===== src/rtl/des_pkg.sv =====
// Shared DES sequencing definitions: FSM states, round count, mode encodings
// and the per-round C/D rotate amounts for encrypt and decrypt.
package des_pkg;

  typedef enum logic [2:0] {
    ST_IDLE,
    ST_LOAD,
    ST_ROUND,
    ST_FINAL,
    ST_HOLD
  } state_t;

  localparam int DES_ROUNDS = 16;

  localparam logic MODE_ENC = 1'b0;
  localparam logic MODE_DEC = 1'b1;

  localparam logic [1:0] ENC_SHIFTS [DES_ROUNDS] = '{
    2'd1, 2'd1, 2'd2, 2'd2, 2'd2, 2'd2, 2'd2, 2'd2,
    2'd1, 2'd2, 2'd2, 2'd2, 2'd2, 2'd2, 2'd2, 2'd1
  };

  // Decrypt rotates right before each subkey; round 1 needs no rotate because
  // the encrypt rotations sum to a full 28-bit turn, so C/D already sits at K16.
  localparam logic [1:0] DEC_SHIFTS [DES_ROUNDS] = '{
    2'd0, 2'd1, 2'd2, 2'd2, 2'd2, 2'd2, 2'd2, 2'd2,
    2'd1, 2'd2, 2'd2, 2'd2, 2'd2, 2'd2, 2'd2, 2'd1
  };

endpackage


===== src/rtl/des_key_shift_lut.sv =====
// Maps round number (1..16) and mode to the C/D rotate amount; 0 outside rounds.
module des_key_shift_lut
  import des_pkg::*;
(
  input  logic [4:0] round_num,
  input  logic       mode,
  output logic [1:0] key_shift
);

  logic [3:0] idx;

  always_comb begin
    key_shift = 2'd0;
    idx       = 4'(round_num - 5'd1);
    if (round_num >= 5'd1 && round_num <= 5'(DES_ROUNDS)) begin
      key_shift = (mode == MODE_DEC) ? DEC_SHIFTS[idx] : ENC_SHIFTS[idx];
    end
  end

endmodule


===== src/rtl/des_round_ctrl.sv =====
// Sequencing controller for the iterative DES core: one block at a time through
// IP load, 16 rounds and final capture, with Moore-decoded strobes.
//   state    | meaning
//   ST_IDLE  | ready for a request
//   ST_LOAD  | datapath loads IP / PC-1
//   ST_ROUND | Feistel rounds, ROUND_CYCLES clocks each
//   ST_FINAL | output register captures result
//   ST_HOLD  | result offered until consumer takes it
module des_round_ctrl
  import des_pkg::*;
#(
  parameter int ROUND_CYCLES = 1
) (
  input  logic       clk,
  input  logic       rst,
  input  logic       in_valid,
  output logic       in_ready,
  input  logic       mode,
  output logic       load_ip,
  output logic       round_en,
  output logic [4:0] round_num,
  output logic [1:0] key_shift,
  output logic       key_dir,
  output logic       capture,
  output logic       out_valid,
  input  logic       out_ready,
  output logic       busy
);

  state_t     state;
  state_t     state_nxt;
  logic [4:0] round_q;
  logic [1:0] sub_q;
  logic       mode_q;
  logic       in_round;
  logic       last_sub;
  logic       last_round;

  assign in_round   = (state == ST_ROUND);
  assign last_sub   = (sub_q == 2'(ROUND_CYCLES - 1));
  assign last_round = (round_q == 5'(DES_ROUNDS));

  always_ff @(posedge clk) begin
    if (rst) state <= ST_IDLE;
    else     state <= state_nxt;
  end

  always_comb begin
    state_nxt = state;
    unique case (state)
      ST_IDLE:  if (in_valid) state_nxt = ST_LOAD;
      ST_LOAD:  state_nxt = ST_ROUND;
      ST_ROUND: if (last_sub && last_round) state_nxt = ST_FINAL;
      ST_FINAL: state_nxt = ST_HOLD;
      ST_HOLD:  if (out_ready) state_nxt = ST_IDLE;
      default:  state_nxt = ST_IDLE;
    endcase
  end

  always_ff @(posedge clk) begin
    if (rst) begin
      round_q <= 5'd0;
      sub_q   <= 2'd0;
      mode_q  <= MODE_ENC;
    end else begin
      unique case (state)
        ST_IDLE: if (in_valid) mode_q <= mode;
        ST_LOAD: begin
          round_q <= 5'd1;
          sub_q   <= 2'd0;
        end
        ST_ROUND: begin
          if (last_sub) begin
            sub_q   <= 2'd0;
            round_q <= last_round ? 5'd0 : round_q + 5'd1;
          end else begin
            sub_q <= sub_q + 2'd1;
          end
        end
        default: ;
      endcase
    end
  end

  assign in_ready  = (state == ST_IDLE);
  assign busy      = (state != ST_IDLE);
  assign load_ip   = (state == ST_LOAD);
  assign round_en  = in_round && last_sub;
  assign round_num = in_round ? round_q : 5'd0;
  assign key_dir   = in_round && mode_q;
  assign capture   = (state == ST_FINAL);
  assign out_valid = (state == ST_HOLD);

  des_key_shift_lut u_shift_lut (
    .round_num (round_num),
    .mode      (mode_q),
    .key_shift (key_shift)
  );

endmodule


===== config.mk =====
export PLATFORM = asap7
export DESIGN_NAME = des_round_ctrl
export DESIGN_NICKNAME = d
export VERILOG_FILES = /design/src/rtl/des_pkg.sv /design/src/rtl/des_key_shift_lut.sv /design/src/rtl/des_round_ctrl.sv
export SDC_FILE = /design/constraint.sdc
export NUM_CORES = 1
export LEC_CHECK = 0
export ABC_AREA = 0
export BUFFER_PORTS_ARGS = -buffer_cell BUFx2_ASAP7_75t_R
export CAP_MARGIN = 0
export CORE_MARGIN = 1
export CORE_UTILIZATION = 55
export CORNER = BC
export CTS_BUF_LIST = BUFx8_ASAP7_75t_R
export DETAILED_ROUTE_END_ITERATION = 8
export PLACE_DENSITY = 0.84
export SYNTH_ARGS = -nofsm -noshare
export SYNTH_HDL_FRONTEND = slang
export SYNTH_SLANG_ARGS = --single-unit

===== constraint.sdc =====
# times in ps, capacitances in fF
create_clock -name clk -period 479 [get_ports clk]
set_clock_uncertainty 20 [all_clocks]
set_input_delay 47.9 -clock clk [delete_from_list [all_inputs] [get_ports clk]]
set_output_delay 47.9 -clock clk [all_outputs]
set_load 5 [all_outputs]

===== asap7_excerpts/config.mk =====
# Some lines of asap7/config.mk
# A value set with ?= is a default, which the design's own settings replace.
export DONT_USE_CELLS          = *x1p*_ASAP7* *xp*_ASAP7*
export DONT_USE_CELLS          += SDF* ICG*
export PLACE_DENSITY ?= 0.60
export MIN_ROUTING_LAYER       ?= M2
export MIN_CLK_ROUTING_LAYER   ?= M4
export MAX_ROUTING_LAYER       ?= M7

===== asap7_excerpts/tech.lef =====
# Some lines of asap7/lef/asap7_tech_1x_201209.lef
LAYER M2
  TYPE ROUTING ;
  DIRECTION HORIZONTAL ;
  WIDTH 0.018 ;
  PITCH 0.045 0.036 ;
END M2
LAYER M3
  TYPE ROUTING ;
  DIRECTION VERTICAL ;
  PITCH 0.036 ;
  WIDTH 0.018 ;
END M3
LAYER M4
  TYPE ROUTING ;
  DIRECTION HORIZONTAL ;
  PITCH 0.048 ;
  WIDTH 0.024 ;
END M4
LAYER M5
  TYPE ROUTING ;
  DIRECTION VERTICAL ;
  PITCH 0.048 ;
  WIDTH 0.024 ;
END M5
LAYER M6
  TYPE ROUTING ;
  DIRECTION HORIZONTAL ;
  PITCH 0.064 ;
  WIDTH 0.032 ;
END M6
LAYER M7
  TYPE ROUTING ;
  DIRECTION VERTICAL ;
  PITCH 0.064 ;
  WIDTH 0.032 ;
  TYPE ROUTING ;
  DIRECTION VERTICAL ;
END M7
# Some lines of asap7/lef/asap7sc7p5t_28_R_1x_220121a.lef
SITE asap7sc7p5t
  CLASS CORE ;
  SIZE 0.054 BY 0.270 ;
END asap7sc7p5t

===== asap7_excerpts/setRC.tcl =====
# Some lines of asap7/setRC.tcl
# kohm/um and fF/um, for estimates until the routed wires are extracted.
set_layer_rc -layer M2 -resistance 4.62311E-02 -capacitance 1.84542E-01
set_layer_rc -layer M3 -resistance 3.63251E-02 -capacitance 1.53955E-01
set_layer_rc -layer M4 -resistance 2.03083E-02 -capacitance 1.89434E-01
set_layer_rc -layer M5 -resistance 1.93005E-02 -capacitance 1.71593E-01
set_layer_rc -layer M6 -resistance 1.18619E-02 -capacitance 1.76146E-01
set_layer_rc -layer M7 -resistance 1.25311E-02 -capacitance 1.47030E-01
set_wire_rc -signal -resistance 3.23151E-02 -capacitance 1.73323E-01
set_wire_rc -clock -resistance 5.13971E-02 -capacitance 1.44549E-01

===== asap7_excerpts/cells.lib =====
/* Parts of the Liberty data used for synthesis and timing (excerpt, values as in the source).
   Cells: for some kinds of gate, the type with the most total area after synthesis of run 1. It
   also covers part of the worst setup path after synthesis of run 1. Some of that path's arcs have
   their delay table, in full. The other tables are samples, cut to their first index points. All
   files have the units and conditions of the first. Everything else is left out. */
/* asap7/lib/NLDM/asap7sc7p5t_AO_RVT_FF_nldm_211120.lib.gz */
library (asap7sc7p5t_AO_RVT_FF_nldm_211120) {
  delay_model : table_lookup;
  capacitive_load_unit (1,ff);
  leakage_power_unit : "1pW";
  time_unit : "1ps";
  voltage_unit : "1V";
  nom_temperature : 0;
  nom_voltage : 0.77;
  operating_conditions (PVT_0P77V_0C) {
    process : 1;
    temperature : 0;
    voltage : 0.77;
  }
  cell (AOI21x1_ASAP7_75t_R) {
    area : 0.11664;
    leakage_power () {
      value : 80.7926;
    }
    pin (Y) {
      direction : output;
      function : "(!A1 * !B) + (!A2 * !B)";
      max_capacitance : 23.04;
    }
    pin (A1) {
      direction : input;
      capacitance : 1.23979;
    }
    pin (A2) {
      direction : input;
      capacitance : 1.08977;
    }
    pin (B) {
      direction : input;
      capacitance : 1.24162;
    }
  }
}
/* asap7/lib/NLDM/asap7sc7p5t_INVBUF_RVT_FF_nldm_220122.lib.gz */
library (asap7sc7p5t_INVBUF_RVT_FF_nldm_211120) {
  lu_table_template (delay_template_7x7_x1) {
    variable_1 : input_net_transition;
    variable_2 : total_output_net_capacitance;
  }
  cell (INVx2_ASAP7_75t_R) {
    area : 0.05832;
    pin (Y) {
      direction : output;
      function : "!A";
      max_capacitance : 92.16;
      timing () {
        related_pin : "A";
        timing_sense : negative_unate;
        timing_type : combinational;
        cell_rise (delay_template_7x7_x1) {
          index_1 ("5, 10, 20, 40, 80, 160, 320");
          index_2 ("1.44, 2.88, 5.76, 11.52, 23.04, 46.08, 92.16");
          values ( \
            "4.89116, 6.83512, 10.7036, 18.2808, 33.4802, 63.7118, 124.294", \
            "6.27745, 8.52927, 12.3304, 19.9639, 35.1223, 65.3697, 125.889", \
            "8.25895, 11.2629, 15.8389, 23.4689, 38.5453, 68.7406, 129.233", \
            "10.978, 14.9511, 21.1601, 30.3434, 45.7047, 75.9444, 136.188", \
            "14.7425, 20.1642, 28.4331, 40.8575, 59.4439, 89.9515, 150.031", \
            "20.3441, 27.3995, 38.5863, 55.3843, 80.322, 117.479, 178.268", \
            "28.7247, 38.2065, 52.6754, 75.2637, 109.333, 159.068, 234.122" \
          );
        }
      }
    }
    pin (A) {
      direction : input;
      capacitance : 1.32045;
    }
  }
}
/* asap7/lib/NLDM/asap7sc7p5t_OA_RVT_FF_nldm_211120.lib.gz */
library (asap7sc7p5t_OA_RVT_FF_nldm_211120) {
  cell (OA21x2_ASAP7_75t_R) {
    area : 0.10206;
    leakage_power () {
      value : 118.393;
    }
    pin (Y) {
      direction : output;
      function : "(A1 * B) + (A2 * B)";
      max_capacitance : 92.16;
    }
    pin (A1) {
      direction : input;
      capacitance : 0.618357;
    }
    pin (A2) {
      direction : input;
      capacitance : 0.64849;
    }
    pin (B) {
      direction : input;
      capacitance : 0.636321;
    }
  }
}
/* asap7/lib/NLDM/asap7sc7p5t_SIMPLE_RVT_FF_nldm_211120.lib.gz */
library (asap7sc7p5t_SIMPLE_RVT_FF_nldm_250407) {
  lu_table_template (delay_template_7x7) {
    variable_1 : input_net_transition;
    variable_2 : total_output_net_capacitance;
  }
  power_lut_template (power_template_7x7) {
    variable_1 : input_transition_time;
    variable_2 : total_output_net_capacitance;
  }
  cell (AND2x2_ASAP7_75t_R) {
    area : 0.08748;
    cell_leakage_power : 91.3895;
    leakage_power () {
      value : 91.3895;
    }
    pin (Y) {
      direction : output;
      function : "(A * B)";
      max_capacitance : 92.16;
      internal_power () {
        related_pin : "B";
        rise_power (power_template_7x7) {
          index_1 ("5, 10, 20");
          index_2 ("1.44, 2.88, 5.76");
          values ( \
            "0.577474, 0.596758, 0.615319", \
            "0.568742, 0.585598, 0.606037", \
            "0.557753, 0.568179, 0.590072" \
          );
        }
      }
    }
    pin (A) {
      direction : input;
      capacitance : 0.565527;
    }
    pin (B) {
      direction : input;
      capacitance : 0.577011;
    }
  }
  cell (AND4x1_ASAP7_75t_R) {
    area : 0.10206;
    pin (Y) {
      direction : output;
      function : "(A * B * C * D)";
      max_capacitance : 46.08;
      timing () {
        related_pin : "B";
        timing_sense : positive_unate;
        timing_type : combinational;
        cell_rise (delay_template_7x7) {
          index_1 ("5, 10, 20, 40, 80, 160, 320");
          index_2 ("0.72, 1.44, 2.88, 5.76, 11.52, 23.04, 46.08");
          values ( \
            "20.3351, 23.2283, 28.0631, 36.4554, 51.9949, 82.307, 142.704", \
            "21.2481, 24.134, 28.9659, 37.358, 52.9047, 83.2212, 143.623", \
            "23.2168, 26.0965, 30.9288, 39.3194, 54.8652, 85.2012, 145.603", \
            "26.3191, 29.2817, 34.2178, 42.7747, 58.3775, 88.7442, 149.107", \
            "30.9595, 33.9873, 38.9708, 47.5331, 63.3393, 93.8658, 154.26", \
            "37.8233, 40.9792, 46.0885, 54.7429, 70.5113, 101.122, 161.884", \
            "48.0208, 51.5069, 56.9477, 65.8693, 81.8156, 112.438, 173.087" \
          );
        }
      }
    }
    pin (A) {
      direction : input;
      capacitance : 0.65759;
    }
    pin (B) {
      direction : input;
      capacitance : 0.613859;
    }
    pin (C) {
      direction : input;
      capacitance : 0.612111;
    }
    pin (D) {
      direction : input;
      capacitance : 0.630056;
    }
  }
  cell (NAND2x1_ASAP7_75t_R) {
    area : 0.08748;
    cell_leakage_power : 73.0228;
    leakage_power () {
      value : 73.0228;
    }
    pin (Y) {
      direction : output;
      function : "(!A) + (!B)";
      max_capacitance : 46.08;
    }
    pin (A) {
      direction : input;
      capacitance : 1.07898;
    }
    pin (B) {
      direction : input;
      capacitance : 1.08055;
    }
  }
}
/* asap7/lib/NLDM/asap7sc7p5t_SEQ_RVT_FF_nldm_220123.lib */
library (asap7sc7p5t_SEQ_RVT_FF_nldm_220123) {
  lu_table_template (delay_template_7x7) {
    variable_1 : input_net_transition;
    variable_2 : total_output_net_capacitance;
  }
  power_lut_template (passive_power_template_7x1) {
    variable_1 : input_transition_time;
  }
  cell (DFFHQNx1_ASAP7_75t_R) {
    area : 0.2916;
    leakage_power () {
      value : 150.698;
    }
    pin (QN) {
      direction : output;
      function : "IQN";
      max_capacitance : 46.08;
      timing () {
        related_pin : "CLK";
        timing_sense : non_unate;
        timing_type : rising_edge;
        cell_fall (delay_template_7x7) {
          index_1 ("5, 10, 20, 40, 80, 160, 320");
          index_2 ("0.72, 1.44, 2.88, 5.76, 11.52, 23.04, 46.08");
          values ( \
            "32.221, 35.789, 41.5655, 50.4255, 65.2031, 92.4605, 145.878", \
            "33.746, 37.3171, 43.095, 51.954, 66.7169, 93.9906, 147.409", \
            "36.461, 40.0331, 45.8049, 54.6668, 69.46, 96.7046, 150.123", \
            "40.3932, 43.9543, 49.7248, 58.5865, 73.3693, 100.627, 154.045", \
            "45.564, 49.1282, 54.8955, 63.7651, 78.5317, 105.809, 159.231", \
            "52.3004, 55.8437, 61.6145, 70.4879, 85.2735, 112.537, 165.966", \
            "60.604, 64.1543, 69.9242, 78.7897, 93.5819, 120.861, 174.31" \
          );
        }
      }
    }
    pin (CLK) {
      direction : input;
      capacitance : 0.52201;
      internal_power () {
        when : "(!D * !QN)";
        fall_power (passive_power_template_7x1) {
          index_1 ("5, 10, 20");
          values ( \
            "0.729938, 0.724046, 0.718802" \
          );
        }
      }
    }
    pin (D) {
      direction : input;
      capacitance : 0.62135;
    }
    ff (IQN,IQNN) {
      clocked_on : "CLK";
      next_state : "!D";
    }
  }
}

* Cells and area after synthesis of run 1, for the excerpt's cell types
Cells by type:
- DFFHQNx1 | number 11, total area 3.208 um2
- AND2x2 | number 8, total area 0.700 um2
- AOI21x1 | number 5, total area 0.583 um2
- NAND2x1 | number 6, total area 0.525 um2
- OA21x2 | number 5, total area 0.510 um2
- INVx2 | number 2, total area 0.117 um2
- AND4x1 | number 1, total area 0.102 um2
- types not in the excerpt (20) | number 55, total area 5.307 um2
- total | number 93, total area 11.052 um2

* Cell delays on the worst setup path before layout of run 1
No wires, ideal clock.
Launch: path kind reg-to-output, clock arrival at the launching flip-flop 0.0 ps
Arcs:
- DFFHQNx1 | pins CLK->QN, edges rise->fall, slew at the input 0.0 ps, load capacitance 4.95 fF, arc delay 46.4 ps
- INVx2 | pins A->Y, edges fall->rise, slew at the input 34.4 ps, load capacitance 1.84 fF, arc delay 11.2 ps
- AND3x2 | pins B->Y, edges rise->rise, slew at the input 13.4 ps, load capacitance 4.15 fF, arc delay 27.2 ps
- BUFx3 | pins A->Y, edges rise->rise, slew at the input 18.8 ps, load capacitance 6.58 fF, arc delay 20.8 ps
- AND4x1 | pins B->Y, edges rise->rise, slew at the input 16.4 ps, load capacitance 5.00 fF, arc delay 36.4 ps
End of the path: data arrival time 142.1 ps, data required time 411.1 ps, setup slack 269.0 ps

==> reports/metrics.cfg, run 1 <==
[cts]
cts.sinks = 11
cts_root_buffer = BUFx8
clk_pin_slew_worst_paths_ps = 9
cts_setup_buffers = 0
cts_tree = built
h-tree-depth = 1
numCtsBuffers = 3
postCtsHoldBufs = 0
cts_resized = 0
clockBufferDepth = 2
clk_latency_ps = 32

[timing]
whs_ps = 8.80
slew_headroom_pct = 80.3
worst_pin_slew_ps = 63.0
fin_setup_tns_ps = 0
fin_crit_ps = 261
report.final.slew_viol_count = 0
period_share_pct = 54.5
hold_viol = 0
rsz0062_at_grt = false
setup_viol = 0
fmaxAchievable_mhz = 3830

[power_and_ir_drop]
p_leak_nw = 8.57
ir_worst_vdd_v = 0.00395
powerDensity_nw_per_um2 = 10400

[floorplan]
dieArea_sq_um = 42.0
fp.dieH_um = 6.48
core_sq_um = 19.1
start_util_pct = 57.8
rows = 16
die_x_um = 6.48
boundaryPins = 19

[yosys]
synth_fa_ha_area_share_pct = 0
syn_area_per_cell_sq_um = 0.119
synth.top_cell.area_share_pct = 29.0
synthesis.nets = 98
synthDistinctLibCells = 27
syn-cell-area_sq_um = 11.1
ys_seq_area_share_pct = 29.0
ys_warn_count = 1
synth_compound_area_share_pct = 21.2
ys_seq_elements = 11
syn_inst = 93
synth_largest_area_cell = DFFHQNx1
synthArstFlopShare_pct = 0
synth_comb_area_leader = simple AND/OR/NAND/NOR gates
synth_flop_cell = DFFHQNx1
synth_xor_area_share_pct = 4.49
synth-simple-area-share_pct = 35.4
synthTopCellsByArea = DFFHQNx1 (29%), AND2x2 (6.3%), AND3x1 (6.3%)

[placed_design]
dp_hpwl_um = 151
placed_cell_area_sq_um = 12.7
port_buffers = 18
gp_congestion = 0.473

[setup_path]
worstPathRequired_ps = 411
start_kind = register
critPathMaxFanout = 9
crit_type = register to output pin
crit_path_end_kind = output pin
worstPathArrival_ps = 193

[cells_and_area]
final_nets = 115
drive_gt1_share_pct = 45.0
num_antenna_cells = 0
final_cell_area_sq_um = 13.3
area_growth_pct = 20.2

[flow_run]
cap_violations = 0

[global_routing]
overflow = 0
grt_max_degree = 16
grt_pass1_vias = 775
grt_usage_pct = 5.97
grt_pass1_wl_um = 320

[detailed_routing]
first_pass_iters = 2
wl_per_cell_um = 1.40
drt_iter0_markers = 17
drc_errors = 0
postRouteAntennaNets = 0
avgViaCountPerCell = 6.06
routed_wl_um = 197
vias = 854

[worst_hold_path]
hold_path.class = input port to register

[run_status]
status = finished, final reports clean

==> placed cells by master (no fill, tap or decap) <==
cell,instances
AND2x2,8
AND3x1,8
AND3x2,2
AND4x1,1
AND4x2,4
AO21x1,4
AOI21x1,5
AOI221x1,1
BUFx2,18
BUFx8,3
DFFHQNx1,11
INVx1,10
INVx2,2
NAND2x1,6
NAND3x1,1
NOR2x1,4
NOR3x1,1
OA211x2,4
OA21x2,5
OAI21x1,2
OR2x2,1
OR3x1,4
OR4x1,1
XNOR2x1,1
XNOR2x2,2
==> worst paths after layout <==
path | startpoint | end | slack (ps) | depth (start not counted)
worst max-delay path | round_q[0]$_SDFFE_PP0P_ | key_shift[0] | 218 | 4
worst min-delay path | rst | round_q[3]$_SDFFE_PP0P_ | 9 | 2
worst max register to register | round_q[0]$_SDFFE_PP0P_ | state[0]$_SDFFE_PP0P_ | 292 | 5
worst min register to register | round_q[4]$_SDFFE_PP0P_ | round_q[4]$_SDFFE_PP0P_ | 30 | 2
==> cell usage after synthesis, types with 4 or more instances <==
cell type,count
DFFHQNx1,11
INVx1,9
AND2x2,8
AND3x1,8
NAND2x1,6
AOI21x1,5
OA21x2,5
AND4x2,4
AO21x1,4
NOR2x1,4
OA211x2,4
OR3x1,4
==> power by group <==
| part | internal [mW] | switching (mW) |
|---|---|---|
| Clock | 0.0287 | 0.0129 |
| Combinational | 0.0221 | 0.0292 |
| Sequential | 0.0398 | 0.00608 |
==> stage by stage <==
step                setup slack, ps  cells  util, %  power [mW]
global placement                255    137     66.5      0.0972
finish                          218    141     69.4       0.139
detailed placement              254    137     66.5      0.0977
CTS                             218    141     69.4       0.139
global route                    215    141     69.4       0.142
floorplan                       269     93        -      0.0941
==> logic make-up (layout without fill, tap and decap cells) <==
kind of cell	count (synthesis)	after routing
simple gates	41	41
compound gates	21	21
buf+inv	17	33
flops	11	11
xor+xnor	3	3
==> layout make-up <==
| type | instances | area, sq um |
|---|---|---|
| multi-input combinational | 65 | 6.75 |
| fill | 115 | 5.85 |
| sequential | 11 | 3.21 |
| timing repair buffer | 18 | 1.31 |
| tap | 32 | 0.933 |
| clock buffer | 3 | 0.525 |
| inverter | 11 | 0.510 |
| clock inverter | 1 | 0.0437 |
==> flip-flops by register name, indices dropped and copies added, names as in the netlist <==
name / flops
sub_q: 2
state: 3
round_q: 5
mode_q: 1
==> critical path, cell delays in order, from the launching register on <==
cell and delay [ps]:
DFFHQNx1 58, AND4x2 38, XNOR2x2 23, AND4x1 21, BUFx2 20
==> routing by layer <==
metal	track usage [%]	wire length, um	up-vias
M6	0	0	0
M3	11.9	101	43
M5	3.18	8	0
M7	0	0	-
M1	-	-	347
M2	11.7	71	447
M4	2.60	15	17
No activity file was read; power rests on OpenSTA's default activity.
==> run 2: changes to the inputs <==
--- a/config.mk
+++ b/config.mk
@@ -9,11 +9,11 @@
 export BUFFER_PORTS_ARGS = -buffer_cell BUFx2_ASAP7_75t_R
 export CAP_MARGIN = 0
 export CORE_MARGIN = 1
-export CORE_UTILIZATION = 55
+export CORE_UTILIZATION = 50
 export CORNER = BC
 export CTS_BUF_LIST = BUFx8_ASAP7_75t_R
 export DETAILED_ROUTE_END_ITERATION = 8
-export PLACE_DENSITY = 0.84
+export PLACE_DENSITY = 0.81
 export SYNTH_ARGS = -nofsm -noshare
 export SYNTH_HDL_FRONTEND = slang
 export SYNTH_SLANG_ARGS = --single-unit
==> constraint.sdc (replaced) <==
# times in ps, capacitances in fF
create_clock -name clk -period 235 [get_ports clk]
set_clock_uncertainty 20 [all_clocks]
set_input_delay 23.5 -clock clk [delete_from_list [all_inputs] [get_ports clk]]
set_output_delay 23.5 -clock clk [all_outputs]
set_load 5 [all_outputs]
==> run 2 against run 1 <==
  * First-iteration DRC count rose to 2.6 times the previous value
  * Largest power group unchanged
  * Setup slack worse by 210 ps
  * Final area up 4.0%
==> reports/metrics.cfg, run 2 (synthesis gave the netlist of run 1 again) <==
[run_status]
status = finished, final reports clean

[floorplan]
core_sq_um = 21.3  ; +11%
fp.dieH_um = 6.70  ; +3.4%
dieArea_sq_um = 44.9  ; +6.9%
die_x_um = 6.70  ; +3.4%
start_util_pct = 51.8  ; -5.9 points
rows = 17  ; +1
boundaryPins = 19  ; unchanged

[cells_and_area]
area_growth_pct = 24.9
largest_registers = round_q: 5 flops, state: 3 flops, sub_q: 2 flops
regMostFlops = round_q
drive_gt1_share_pct = 47.8  ; +2.9 points
num_antenna_cells = 0  ; unchanged
largest_reg_flops = 5  ; unchanged
layout_commonest_cell = BUFx2
final_nets = 121  ; +5.2%
final_cell_mix = BUFx2 (22), DFFHQNx1 (11), INVx1 (10)
fillCellCount = 122  ; +6.1%

[worst_hold_path]
hold_path.class = input port to register
hold_end = round_q[1]$_SDFFE_PP0P_
min_from = rst
hold_depth = 4  ; +2

[global_routing]
grt_pass1_vias = 827  ; +6.7%
overflow = 0  ; unchanged
grt_usage_pct = 5.83  ; -0.14 points
grt_max_degree = 16  ; unchanged
grt_pass1_wl_um = 319  ; -0.31%

[cts]
numCtsBuffers = 3  ; unchanged
clk_latency_ps = 32  ; about the same
cts.sinks = 11  ; unchanged
cts_root_buffer = BUFx8
clk_pin_slew_worst_paths_ps = 9  ; about the same
h-tree-depth = 1  ; unchanged
clockBufferDepth = 2  ; unchanged
cts_tree = built

[setup_path]
worstPathRequired_ps = 192  ; -220 ps
start_kind = register
worstPathArrival_ps = 182  ; -11 ps
rrSetupSlack_ps = 52  ; -240 ps
rr_worst_depth = 5  ; unchanged
crit_type = register to output pin
critPathMaxFanout = 6  ; -3
crit_path_end_kind = output pin
rr_startpoint = state[1]$_SDFFE_PP0P_
r2r-end = round_q[4]$_SDFFE_PP0P_

[timing]
fin_setup_tns_ps = 0  ; unchanged
fmaxAchievable_mhz = 4440
slew_headroom_pct = 86.8  ; +6.5 points
fin_ws_ps = 9.64  ; -208 ps
hold_viol = 0  ; unchanged
period_share_pct = 95.9
worst_pin_slew_ps = 42.4  ; -20.7 ps
report.final.slew_viol_count = 0  ; unchanged
setup_viol = 0  ; unchanged
rsz0062_at_grt = false
fin_crit_ps = 225

[power_and_ir_drop]
powerDensity_nw_per_um2 = 20800  ; +99%
ir_worst_vdd_v = 0.00648  ; +64%
p_leak_nw = 9.01  ; +5.1%

[placed_design]
dp_worst_setup_slack_ps = 44.2  ; -209 ps
port_buffers = 18  ; unchanged
dp_hpwl_um = 155  ; +2.5%
gp_congestion = 0.466  ; -1.3%

[detailed_routing]
top_layer_used = M5
first_pass_iters = 2  ; unchanged
wl_m3_um = 96  ; -5.0%
avgViaCountPerCell = 5.79  ; -4.5%
drc_errors = 0  ; unchanged
routed_wl_um = 194  ; -1.5%
wl_m4_um = 15  ; unchanged
postRouteAntennaNets = 0  ; unchanged
vias = 862  ; +0.94%
wl_per_cell_um = 1.30  ; -6.8%
wirelength_m2_um = 71  ; unchanged
drt_iter0_markers = 45  ; +28

[flow_run]
cap_violations = 0  ; unchanged

## run 2: cell types whose count changed in the layout (fill, tap and decap cells not counted), sizes merged
cell	before	now
BUF	21	27
## run 2: repair_timing
action / 4_1_cts / 5_1_grt
hold endpoints to repair: 6 / 0
hold buffers: 4 / 0
setup buffers: 0 / 0
resized for setup: 0 / 0
endpoints found under the setup margin: 0 / 0
## run 2: worst max-delay path by stage
stage / start / end / slack (ps)
6_report: round_q[3]$_SDFFE_PP0P_ / key_shift[0] / 10
3_3_place_gp: round_q[3]$_SDFFE_PP0P_ / key_shift[0] / 46
4_1_cts: round_q[3]$_SDFFE_PP0P_ / key_shift[0] / 10
3_5_place_dp: round_q[3]$_SDFFE_PP0P_ / key_shift[0] / 44
2_1_floorplan: state[1]$_SDFFE_PP0P_ / key_shift[0] / 49
5_1_grt: state[1]$_SDFFE_PP0P_ / key_shift[0] / 5
## run 2: final cells by class
class	instances	area (sq um)	share of cell area [%]
clock buffer	3	0.525	3.80
clock inverter	1	0.0437	0.317
inverter	11	0.510	3.70
multi-input combinational	65	6.75	48.9
sequential	11	3.21	23.2
tap	34	0.991	7.18
timing repair buffer	24	1.78	12.9
## run 2: worst max-delay path, cell delays in order, from the launching register on
cell	delay, ps
DFFHQNx1	52
AND4x2	33
XNOR2x2	23
AND4x1	21
BUFx2	20
## run 2: where the power goes
part           internal (mW)  total, mW  switching (mW)
logic                 0.0487      0.113          0.0639
registers             0.0811     0.0892         0.00807
clock network         0.0586     0.0850          0.0264
## run 2: per-layer routing
metal / track usage (%) / up-vias
M1: - / 358
M2: 11.2 / 443
M3: 11.5 / 43
M4: 2.33 / 18
M5: 3.68 / 0
M6: 0 / 0
M7: 0 / -
## run 2: stage by stage
step                      power [mW]  cells  area [sq um]  util, %  hold slack [ps]
after floorplan                0.192     93          11.1        -             14.5
after global placement         0.201    141          12.9     60.7             18.9
after detailed placement       0.202    141          12.9     60.7             18.9
after CTS                      0.288    149          13.8     64.8             7.73
after global routing           0.295    149          13.8     64.8             8.58
final                          0.287    149          13.8     64.8             7.65
==> run 3: changes to the inputs <==
--- a/config.mk
+++ b/config.mk
@@ -8,7 +8,7 @@
 export ABC_AREA = 0
 export BUFFER_PORTS_ARGS = -buffer_cell BUFx2_ASAP7_75t_R
 export CAP_MARGIN = 0
-export CORE_MARGIN = 1
+export CORE_MARGIN = 1.2
 export CORE_UTILIZATION = 50
 export CORNER = BC
 export CTS_BUF_LIST = BUFx8_ASAP7_75t_R
==> run 3 against run 2 <==
  * Cell count decreased by 1.3%
  * Non-clock buffer count unchanged
  * Register-to-register slack about the same
  * Final area decreased by 0.42%
  * Total power decreased by 0.28%
  * Count of clock-buffer cells in the layout unchanged
  * Critical endpoint unchanged
  * Critical path depth unchanged
  * Via count increased by 1.5%
  * Worst hold slack improved by 0.61 ps
==> reports/metrics.cfg, run 3 (synthesis gave the netlist of run 1 again) <==
[cts]
h-tree-depth = 1  ; unchanged
clk_pin_slew_worst_paths_ps = 9  ; about the same
cts_tree = built
clockBufferDepth = 2  ; unchanged
numCtsBuffers = 3  ; unchanged
cts_root_buffer = BUFx8
clk_latency_ps = 32  ; about the same
cts.sinks = 11  ; unchanged

[setup_path]
start_kind = register
worstPathRequired_ps = 192  ; about the same
crit_path_end_kind = output pin
rr_startpoint = state[1]$_SDFFE_PP0P_
path_cells = AND4x2 > XNOR2x2 > AND4x1 > BUFx2
critPathSlowestCell = DFFHQNx2
crit_type = register to output pin
cp-startpoint = round_q[0]$_SDFFE_PP0P_
critPathMaxFanout = 9  ; +3
critPathMaxStageDelay_ps = 53  ; about the same
worstPathArrival_ps = 185  ; +3 ps

[cells_and_area]
final_nets = 121  ; unchanged
area_growth_pct = 24.4
fillCellCount = 112  ; -8.2%
final_cell_mix = BUFx2 (23), INVx1 (10), DFFHQNx1 (10)
largest_reg_flops = 5  ; unchanged
layout_commonest_cell = BUFx2
regArea_sq_um = 3.22  ; +0.45%
largest_registers = round_q: 5 flops, state: 3 flops, sub_q: 2 flops
drive_gt1_share_pct = 48.7  ; +0.87 points
regMostFlops = round_q
multi_input_area_sq_um = 6.75  ; unchanged
num_antenna_cells = 0  ; unchanged

[placed_design]
dp_worst_setup_slack_ps = 32.8  ; -11.5 ps
gp_congestion = 0.455  ; -2.3%
port_buffers = 18  ; unchanged
dp_hpwl_um = 164  ; +5.6%

[timing]
slew_headroom_pct = 86.3  ; -0.43 points
fin_setup_tns_ps = 0  ; unchanged
period_share_pct = 97.2  ; +1.3 points
worst_pin_slew_ps = 43.8  ; +1.38 ps
fin_crit_ps = 228  ; +2.97 ps
report.final.slew_viol_count = 0  ; unchanged
hold_viol = 0  ; unchanged
fin_ws_ps = 6.67  ; -2.97 ps
setup_viol = 0  ; unchanged
rsz0062_at_grt = false
whs_ps = 8.26  ; +0.615 ps
fmaxAchievable_mhz = 4380  ; -1.3%

[detailed_routing]
wirelength_m2_um = 86  ; +21%
wl_m3_um = 96  ; unchanged
postRouteAntennaNets = 0  ; unchanged
wl_per_cell_um = 1.44  ; +11%
routed_wl_um = 212  ; +9.3%
drc_errors = 0  ; unchanged
avgViaCountPerCell = 5.95  ; +2.9%
drt_iter0_markers = 11  ; -76%
first_pass_iters = 3  ; +1
vias = 875  ; +1.5%
wl_m4_um = 12  ; -20%

[floorplan]
rows = 16  ; -1
boundaryPins = 19  ; unchanged
die_x_um = 7.10  ; +6.0%
start_util_pct = 55.1  ; +3.2 points
dieArea_sq_um = 50.4  ; +12%
core_sq_um = 20.1  ; -5.9%
fp.dieH_um = 7.10  ; +6.0%

[power_and_ir_drop]
power_switching_mw = 0.0989  ; +0.46%
powerDensity_nw_per_um2 = 20800  ; +0.14%
p_leak_nw = 8.99  ; -0.21%
switching_share_pct = 34.6  ; +0.25 points
p_total_mw = 0.286  ; -0.28%
pwr-share-seq_pct = 32.6  ; +1.5 points
p_int_mw = 0.187  ; -0.67%
p_clk_share_pct = 29.8  ; +0.2 points
ir_worst_vdd_v = 0.00747  ; +15%
p_comb_share_pct = 37.5  ; -1.8 points

[flow_run]
cap_violations = 0  ; unchanged

[global_routing]
overflow = 0  ; unchanged
grt_pass1_wl_um = 347  ; +8.8%
grt_usage_pct = 5.50  ; -0.33 points
grt_max_degree = 16  ; unchanged
grt_pass1_vias = 837  ; +1.2%

[worst_hold_path]
hold_path.class = input port to register
min_from = rst

[run_status]
status = finished, final reports clean

==> run 3: changes by cell type in the layout (fill, tap and decap cells not counted) <==
cell	change
BUFx2	+1
BUFx3	-1
DFFHQNx1	-1
DFFHQNx2	+1
==> run 3: repair_timing <==
action,in CTS,in global routing
gates resized for setup,1,0
endpoints found under the setup margin,1,0
endpoints found under the hold margin,6,0
hold buffers,5,0
setup buffers,0,0
==> run 3: path summary, 6_finish.rpt <==
kind         cells after the start                       to  slack, ps
max                              4             key_shift[0]          7
min                              4  round_q[0]$_SDFFE_PP0P_          8
max reg2reg                      5  round_q[4]$_SDFFE_PP0P_         52
min reg2reg                      2  round_q[4]$_SDFFE_PP0P_         31
==> run 3: area by class of cell <==
type	instances	area share (%)
well taps	32	6.79
multi-input cells	65	49.1
inverters	11	3.71
clock buffers	3	3.82
repair buffers	24	12.8
flip-flops and latches	11	23.4
clock inverters	1	0.318
==> run 3: critical path, delay by kind of cell (launching register included) <==
family | cells | cell delay (ps)
xor+xnor | 1 | 22
buf+inv | 1 | 20
flops | 1 | 53
simple gates | 2 | 56
==> run 3: metrics by stage <==
step	cell area [sq um]	util, %	instances
after floorplan	11.1	-	93
after global placement	12.8	63.8	138
after detailed placement	12.8	63.8	138
after CTS	13.7	68.5	147
after global routing	13.7	68.5	147
final	13.7	68.5	147
==> run 3: metal layers <==
metal / share of wire [%] / global-route usage, % / vias to the layer above
M1: - / - / 359
M2: 41 / 11.4 / 463
M3: 45 / 10.0 / 39
M4: 5.7 / 1.67 / 14
M5: 8.0 / 4.02 / 0
M6: 0 / 0 / 0
M7: 0 / 0 / -
==> run 3: power by group through the flow <==
stage | logic, mW | clock network (mW) | registers [mW]
final | 0.107 | 0.0853 | 0.0934
after global routing | 0.112 | 0.0883 | 0.0940
after CTS | 0.107 | 0.0852 | 0.0934
after detailed placement | 0.105 | 0 | 0.0947
after global placement | 0.104 | 0 | 0.0943
after floorplan | 0.102 | 0 | 0.0894
